$ cat src/rtl/present_pkg.sv
// Shared types and constants for the falling-present block: FSM states, game-state
// and present-type encodings, motion/timing constants and the LFSR definition.
package present_pkg;

  typedef enum logic [1:0] {
    IDLE    = 2'd0,
    FALLING = 2'd1,
    RESTING = 2'd2
  } state_t;

  typedef enum logic [1:0] {
    GS_WELCOME   = 2'd0,
    GS_PLAY      = 2'd1,
    GS_GAME_OVER = 2'd2
  } game_state_t;

  typedef enum logic [1:0] {
    PT_LIFE        = 2'b00,
    PT_SUPER_ROPE  = 2'b01,
    PT_SUPER_SPEED = 2'b10,
    PT_IMMORTAL    = 2'b11
  } present_type_t;

  localparam int FALL_SPEED  = 2;
  localparam int FLOOR_Y     = 447;
  localparam int REST_FRAMES = 180;
  localparam int X_MAX       = 607;

  localparam logic [15:0] LFSR_SEED = 16'hACE1;
  // Taps 16,14,13,11 expressed as bit positions 15,13,12,10.
  localparam logic [15:0] LFSR_TAPS = 16'hB400;

  // Spawn column: raw 10-bit value, folded back by 512 when it would overrun X_MAX.
  function automatic logic [10:0] spawn_x(input logic [9:0] raw);
    if (raw > 10'(X_MAX))
      return 11'(raw) - 11'd512;
    else
      return 11'(raw);
  endfunction

endpackage

$ cat src/rtl/lfsr16.sv
// 16-bit Fibonacci LFSR, free-running every clock; synchronous load of the seed.
module lfsr16
  import present_pkg::*;
(
  input  logic        clk,
  input  logic        reset,
  input  logic [15:0] seed,
  output logic [15:0] q
);

  // NOTE: sequential state uses non-blocking (<=) so all registers update from
  // pre-edge values; blocking here would create order-dependent simulation.
  always_ff @(posedge clk) begin
    if (reset || q == 16'h0000)
      q <= seed;
    else
      q <= {q[14:0], ^(q & LFSR_TAPS)};
  end

endmodule

$ cat src/rtl/present_manager.sv
// Single falling present: spawns at a pseudo-random X, falls one step per frame,
// rests on the floor for a fixed number of frames, then vanishes.
module present_manager
  import present_pkg::*;
(
  input  logic        clk,
  input  logic        reset,
  input  logic        startOfFrame,
  input  logic [1:0]  gameState,
  input  logic        presentDrop,
  input  logic        col_present,
  output logic [1:0]  presentType,
  output logic [10:0] presentX,
  output logic [10:0] presentY,
  output logic        presentActive
);

  state_t      state, state_next;
  logic [15:0] lfsr_q;
  logic [7:0]  rest_cnt;
  logic [11:0] y_sum;
  logic        playing;
  logic        landing;
  logic        unused_lfsr_bits;

  lfsr16 u_lfsr (
    .clk   (clk),
    .reset (reset),
    .seed  (LFSR_SEED),
    .q     (lfsr_q)
  );

  assign unused_lfsr_bits = ^lfsr_q[15:10];
  assign playing = (gameState == GS_PLAY);
  // Sum carried at 12 bits so the floor compare can never see a wrapped value.
  assign y_sum   = {1'b0, presentY} + 12'(FALL_SPEED);
  assign landing = (y_sum >= 12'(FLOOR_Y));

  always_ff @(posedge clk) begin
    if (reset)
      state <= IDLE;
    else
      state <= state_next;
  end

  // NOTE: state_next is defaulted before the case so every path assigns it and
  // no latch is inferred.
  always_comb begin
    state_next = state;
    if (!playing) begin
      state_next = IDLE;
    end else begin
      case (state)
        IDLE:
          if (presentDrop) state_next = FALLING;
        FALLING:
          if (col_present)                  state_next = IDLE;
          else if (startOfFrame && landing) state_next = RESTING;
        RESTING:
          if (col_present)                             state_next = IDLE;
          else if (startOfFrame && rest_cnt == 8'd0)   state_next = IDLE;
        default:
          state_next = IDLE;
      endcase
    end
  end

  always_comb begin
    presentActive = (state == FALLING) || (state == RESTING);
  end

  // Position, type and rest timer; everything freezes outside play and on collision.
  always_ff @(posedge clk) begin
    if (reset) begin
      presentType <= 2'b00;
      presentX    <= 11'd0;
      presentY    <= 11'd0;
      rest_cnt    <= 8'd0;
    end else if (playing && !(col_present && state != IDLE)) begin
      case (state)
        IDLE:
          if (presentDrop) begin
            presentType <= lfsr_q[1:0];
            presentX    <= spawn_x(lfsr_q[9:0]);
            presentY    <= 11'd0;
          end
        FALLING:
          if (startOfFrame) begin
            if (landing) begin
              presentY <= 11'(FLOOR_Y);
              rest_cnt <= 8'(REST_FRAMES);
            end else begin
              presentY <= y_sum[10:0];
            end
          end
        RESTING:
          if (startOfFrame && rest_cnt != 8'd0)
            rest_cnt <= rest_cnt - 8'd1;
        default: ;
      endcase
    end
  end

endmodule
$ cat config.mk
export PLATFORM = asap7
export DESIGN_NAME = present_manager
export DESIGN_NICKNAME = d
export VERILOG_FILES = /design/src/rtl/present_pkg.sv /design/src/rtl/lfsr16.sv /design/src/rtl/present_manager.sv
export SDC_FILE = /design/constraint.sdc
export NUM_CORES = 1
export LEC_CHECK = 0
export ABC_AREA = 1
export BUFFER_PORTS_ARGS = -buffer_cell BUFx4_ASAP7_75t_R
export CORE_MARGIN = 1.2
export CORE_UTILIZATION = 55
export CORNER = BC
export CTS_BUF_LIST = BUFx4_ASAP7_75t_R
export DETAILED_ROUTE_END_ITERATION = 12
export GPL_ROUTABILITY_DRIVEN = 0
export HOLD_SLACK_MARGIN = 12.0
export PLACE_DENSITY = 0.9
export SKIP_LAST_GASP = 1
export SYNTH_ARGS = -nofsm -noshare
export SYNTH_HDL_FRONTEND = slang
export SYNTH_SLANG_ARGS = --single-unit
$ cat constraint.sdc
# times in ps, capacitances in fF
create_clock -name clk -period 597 [get_ports clk]
set_input_delay 29.85 -clock clk [delete_from_list [all_inputs] [get_ports clk]]
set_output_delay 29.85 -clock clk [all_outputs]
set_load 5 [all_outputs]
==> flow_summary.yaml, run 1 <==
grt:
  grt_pass1_wl_um: 955
  grt_pass1_vias: 2181
  track_usage_pct: 6.65
  grt_start_max_net_pins: 25
  grt_overflow: 0
sta:
  setup_ws_ps: 346
  drv_slew: 0
  fin_setup_tns_ps: 0
  fin_crit_ps: 251
  setup_viol: 0
  rsz0062_at_grt: "false"
  slew_headroom_pct: 67.9
  fin_skew_ps: 3.72
  fin_crit_sh_pct: 42.0
  worst_pin_slew_ps: 103
  fmax_mhz: 3990
  hold_viol: 0
drt:
  drcViolationCount: 0
  via_count: 2231
  wl_um: 538
  drt_iter0_markers: 19
  drtPass1Iterations: 2
  avgRoutedWirePerCell_um: 1.52
  drtAntennaViolNets: 0
  via_per_inst: 6.28
setup_path:
  critPathKind: "register to register"
  critPathArrivalTime_ps: 282
  cp-start-kind: "register"
  r2r_setup_slack_ps: 346
  end_kind: "register"
  crit_fanout: 10
  rr_worst_depth: 9
  cp.required_ps: 629
logic_synthesis:
  ys_types: 25
  synth_area_um2: 34.3
  seq_area_frac_synth_pct: 38.2
  ys_ff_latch: 45
  synth_cells: 272
  syn-mean-instance-area_um2: 0.126
  ys_warn_count: 1
floorplanning:
  row_count: 28
  dieArea_um2: 106
  initial_core_util_pct: 58.0
  io_pins: 32
  core_area_um2: 59.2
  die_h_um: 10.3
  fp.dieW_um: 10.3
flow_run:
  maxCapViolCount: 0
power_and_ir_drop:
  p_per_area_nw_per_um2: 5540
  peakVddDrop_uv: 1510
  p_total_uw: 215
  p_leak_uw: 0.0241
placed_design:
  portBuffers: 28
  hpwl_um: 429
  place_ws_ps: 347
  place_inst: 345
layout:
  area_delta_synth_final_pct: 13.2
  finalNonFillerCells: 355
  insertedDiodeCount: 0
  nets: 305
  drive_above_1_share_pct: 24.1
  mostFrequentLayoutCells: "DFFHQNx1, INVx1, BUFx4"
  layout_commonest_cell: "DFFHQNx1"
  fill_cells: 308
  multi_input_area_um2: 18.1
  seqCellArea_um2: 13.1
clock_network:
  cts.path.max_buffers: 2
  clk_pin_slew_ps: 22
  clk_latency_ps: 45
  cts-root-buf: "BUFx4"
  tritoncts: "done"
  cts_setup_buffers: 0
  cts.sinks: 45
  h-tree-depth: 2
  cts_buffers: 5
worst_hold_path:
  min_path_cells: 4
  worstHoldPathType: "input port to register"
outcome:
  status: "finished clean"
-- logic make-up (layout without fill, tap and decap cells) --
family | after synthesis | in the layout | share of synthesized area, %
buffers and inverters | 58 | 83 | 8.88
XOR/XNOR | 8 | 8 | 3.74
AND/OR/NAND/NOR | 86 | 86 | 26.0
AO/OA/AOI/OAI | 74 | 74 | 23.0
other | 1 | 3 | 0.127
flip-flops | 45 | 45 | 38.2
-- cells in the mapped netlist --
library cell | count | area share, %
INVx1 | 43 | 5.5
OA21x2 | 13 | 3.9
NOR2x2 | 2 | 0.85
DFFHQNx1 | 45 | 38
INVx4 | 1 | 0.25
BUFx2 | 12 | 2.5
XOR2x2 | 6 | 2.8
OAI21x1 | 15 | 5.1
AND4x1 | 2 | 0.59
NOR2x1 | 22 | 5.6
AO21x1 | 19 | 4.8
NAND2x1 | 23 | 5.9
AND2x2 | 7 | 1.8
AND5x1 | 2 | 0.68
XNOR2x2 | 2 | 0.93
AND2x4 | 1 | 0.42
NAND3x1 | 12 | 5.6
AND3x1 | 11 | 2.8
NOR3x1 | 2 | 0.93
TIELOx1 | 1 | 0.13
OR4x1 | 1 | 0.30
INVx2 | 1 | 0.17
BUFx6f | 1 | 0.42
AOI21x1 | 27 | 9.2
AND3x4 | 1 | 0.59
-- layout make-up --
cell class | count | share of cell area [%]
clock buffer | 5 | 1.31
clock inverter | 3 | 0.826
inverter | 45 | 5.22
multi-input combinational | 168 | 46.6
sequential | 45 | 33.8
tap | 56 | 4.20
tie | 3 | 0.338
timing repair buffer | 30 | 7.73
-- power by group --
group,total (uW),leakage [uW],switching [uW],internal (uW)
sequential,122,0.00716,4.33,118
combinational,25.6,0.0163,14.6,11.0
clock,67.7,0.000641,43.2,24.6
total,215,0.0241,62.1,153
-- critical path, cell delays in order, from the launching register on --
cell	delay [ps]
DFFHQNx1	58
NOR2x2	22
AND2x4	22
AOI21x1	12
OAI21x1	9
AOI21x1	22
OAI21x1	41
INVx4	27
OAI21x1	11
AOI21x1	10
-- path summary, 6_finish.rpt --
kind / startpoint / end
worst max-delay path: presentY[1] / rest_cnt[3]
worst max register to register: presentY[1] / rest_cnt[3]
worst min-delay path: gameState[0] / state[0]
worst min register to register: u_lfsr.q[14] / u_lfsr.q[15]
-- through the flow --
step	instance area [um^2]	utilization, %	hold WS [ps]
after detailed placement	37.9	64.0	35.7
after CTS	38.9	65.6	17.0
after floorplan	34.4	-	32.9
final	38.9	65.6	16.9
after global placement	37.9	64.0	34.9
after global routing	38.9	65.6	17.2
-- repair_timing --
action	CTS	global route
gates resized for setup	0	0
hold buffers	2	0
endpoints found under the hold margin	7	0
-- flip-flops by register name (all words and copies together) (netlist names) --
| name | count |
|---|---|
| rest_cnt | 8 |
| u_lfsr.q | 16 |
| presentX | 9 |
| state | 2 |
| presentY | 9 |
| presentType | 1 |
-- metal layers --
metal	routed length (um)	global-route usage (%)	part of all wire (%)	vias to the layer above
M3	267	13.6	50	106
M7	0	0	0	-
M6	0	0	0	0
M5	14	1.54	2.6	0
M1	-	-	-	917
M4	43	2.46	8.0	24
M2	213	14.5	40	1184
(Power assumes the default switching activity.)
==> run 2, diff against run 1 <==
- clock period: 597 -> 262 ps (I/O delays scaled with it)
==> flow_summary.yaml, run 2 (synthesis results as in run 1) <==
outcome:
  status: "finished clean"
layout:
  nets: 317
  top_regs: "u_lfsr.q x16, presentX x9, presentY x9"
  area_delta_synth_final_pct: 15.8
  top_register: "u_lfsr.q"
  layout_commonest_cell: "DFFHQNx1"
  drive_above_1_share_pct: 27.0
  insertedDiodeCount: 0
  largest_reg_flops: 16
  fill_cells: 275
  finish.instance_area_um2: 39.7
  mostFrequentLayoutCells: "DFFHQNx1, INVx1, BUFx4"
  fin_util_pct: 67.1
sta:
  fin_skew_ps: 3.43
  slew_headroom_pct: 72.7
  hold_viol: 0
  fmax_mhz: 4350
  rsz0062_at_grt: "false"
  drv_slew: 0
  fin_crit_sh_pct: 87.7
  setup_viol: 0
  fin_crit_ps: 230
  worst_pin_slew_ps: 87.3
  fin_setup_tns_ps: 0
setup_path:
  rr_worst_depth: 9
  critPathKind: "register to register"
  cp-start-kind: "register"
  crit_top_cell: "AOI21x1"
  rr_endpoint: "rest_cnt[6]"
  cp_slowest_cell: "DFFHQNx1"
  cp_cell_sequence: "NAND2x1 -> NOR3x1 -> NAND3x1 -> NOR2x1 -> AOI21x1 -> NAND2x1 -> AOI21x1 -> NAND3x1 -> AOI21x1"
  critPathArrivalTime_ps: 261
  crit_fanout: 8
  end_kind: "register"
  cpPeakStageDelay_ps: 53
  cp_num_buf_inv: 0
  r2r_start: "rest_cnt[0]"
  r2r_setup_slack_ps: 32
  crit_family: "simple AND/OR/NAND/NOR gates"
  cp.required_ps: 293
  worstSetupStartpoint: "rest_cnt[0]"
drt:
  drtAntennaViolNets: 0
  drt_iter0_markers: 31
  drtPass1Iterations: 3
  avgRoutedWirePerCell_um: 1.49
  wl_um: 545
  via_per_inst: 6.18
  via_count: 2269
  drcViolationCount: 0
power_and_ir_drop:
  p_per_area_nw_per_um2: 12200
  p_leak_uw: 0.0249
  peakVddDrop_uv: 2850
placed_design:
  hpwl_um: 429
  portBuffers: 28
  placed_area_um2: 38.2
worst_hold_path:
  min-delay-start: "gameState[1]"
  min_delay_worst_endpoint: "state[1]"
  min_path_cells: 5
  worstHoldPathType: "input port to register"
clock_network:
  cts-root-buf: "BUFx4"
  cts.path.max_buffers: 2
  tritoncts: "done"
  h-tree-depth: 2
  cts_buffers: 5
  cts.sinks: 45
  clk_pin_slew_ps: 21
  clk_latency_ps: 44
grt:
  track_usage_pct: 6.58
  grt_pass1_wl_um: 949
  grt_overflow: 0
  grt_pass1_vias: 2161
  grt_start_max_net_pins: 16
flow_run:
  maxCapViolCount: 0
floorplanning:
  core_area_um2: 59.2
  initial_core_util_pct: 58.0
  die_h_um: 10.3
  fp.dieW_um: 10.3
  io_pins: 32
  row_count: 28
  dieArea_um2: 106
-- run 2: what timing repair did --
item                      CTS  global route
resized for setup           0             0
setup buffers               0             0
hold endpoints to repair   24             0
hold buffers               10             0
-- run 2: final cells by class --
class / instances / area, um^2 / area share [%]
well taps: 56 / 1.63 / 4.11
multi-input cells: 168 / 18.1 / 45.6
flip-flops and latches: 45 / 13.1 / 33.0
repair buffers: 42 / 3.94 / 9.91
clock inverters: 3 / 0.262 / 0.661
inverters: 45 / 2.03 / 5.10
tie cells: 3 / 0.131 / 0.330
clock buffers: 5 / 0.510 / 1.28
-- run 2: metal layers --
metal	routed length [um]	global-route usage, %
M6	0	0
M2	220	14.9
M4	44	2.46
M7	0	0
M5	17	1.70
M3	262	12.8
-- run 2: where the power goes --
part           switching (uW)  leakage (uW)  total [uW]  internal, uW
logic                    34.1        0.0172        61.0          26.9
registers                9.82       0.00716         278           268
clock network            93.5      0.000576         147          53.5
total                     137        0.0249         486           349
-- run 2: worst max path at each step --
stage | end | slack, ps | cells past startpoint
6_report | rest_cnt[6] | 32 | 9
5_1_grt | rest_cnt[7] | 21 | 9
4_1_cts | rest_cnt[7] | 33 | 9
3_5_place_dp | rest_cnt[5] | 38 | 9
3_3_place_gp | rest_cnt[5] | 40 | 9
2_1_floorplan | state[0] | 50 | 9
-- run 2: tightest hold or removal path: cells and delay by family --
family | cells | cell delay [ps]
simple gates | 2 | 25
buf+inv | 3 | 32
-- run 2: per-stage QoR --
stage / instances / power (uW) / setup slack [ps] / hold slack (ps)
floorplan: 274 / 335 / 49.6 / 18.4
global placement: 349 / 346 / 39.9 / 34.6
detailed placement: 349 / 347 / 37.7 / 34.6
CTS: 367 / 488 / 32.9 / 13.6
global route: 367 / 498 / 20.8 / 14.4
finish: 367 / 486 / 32.3 / 14.6
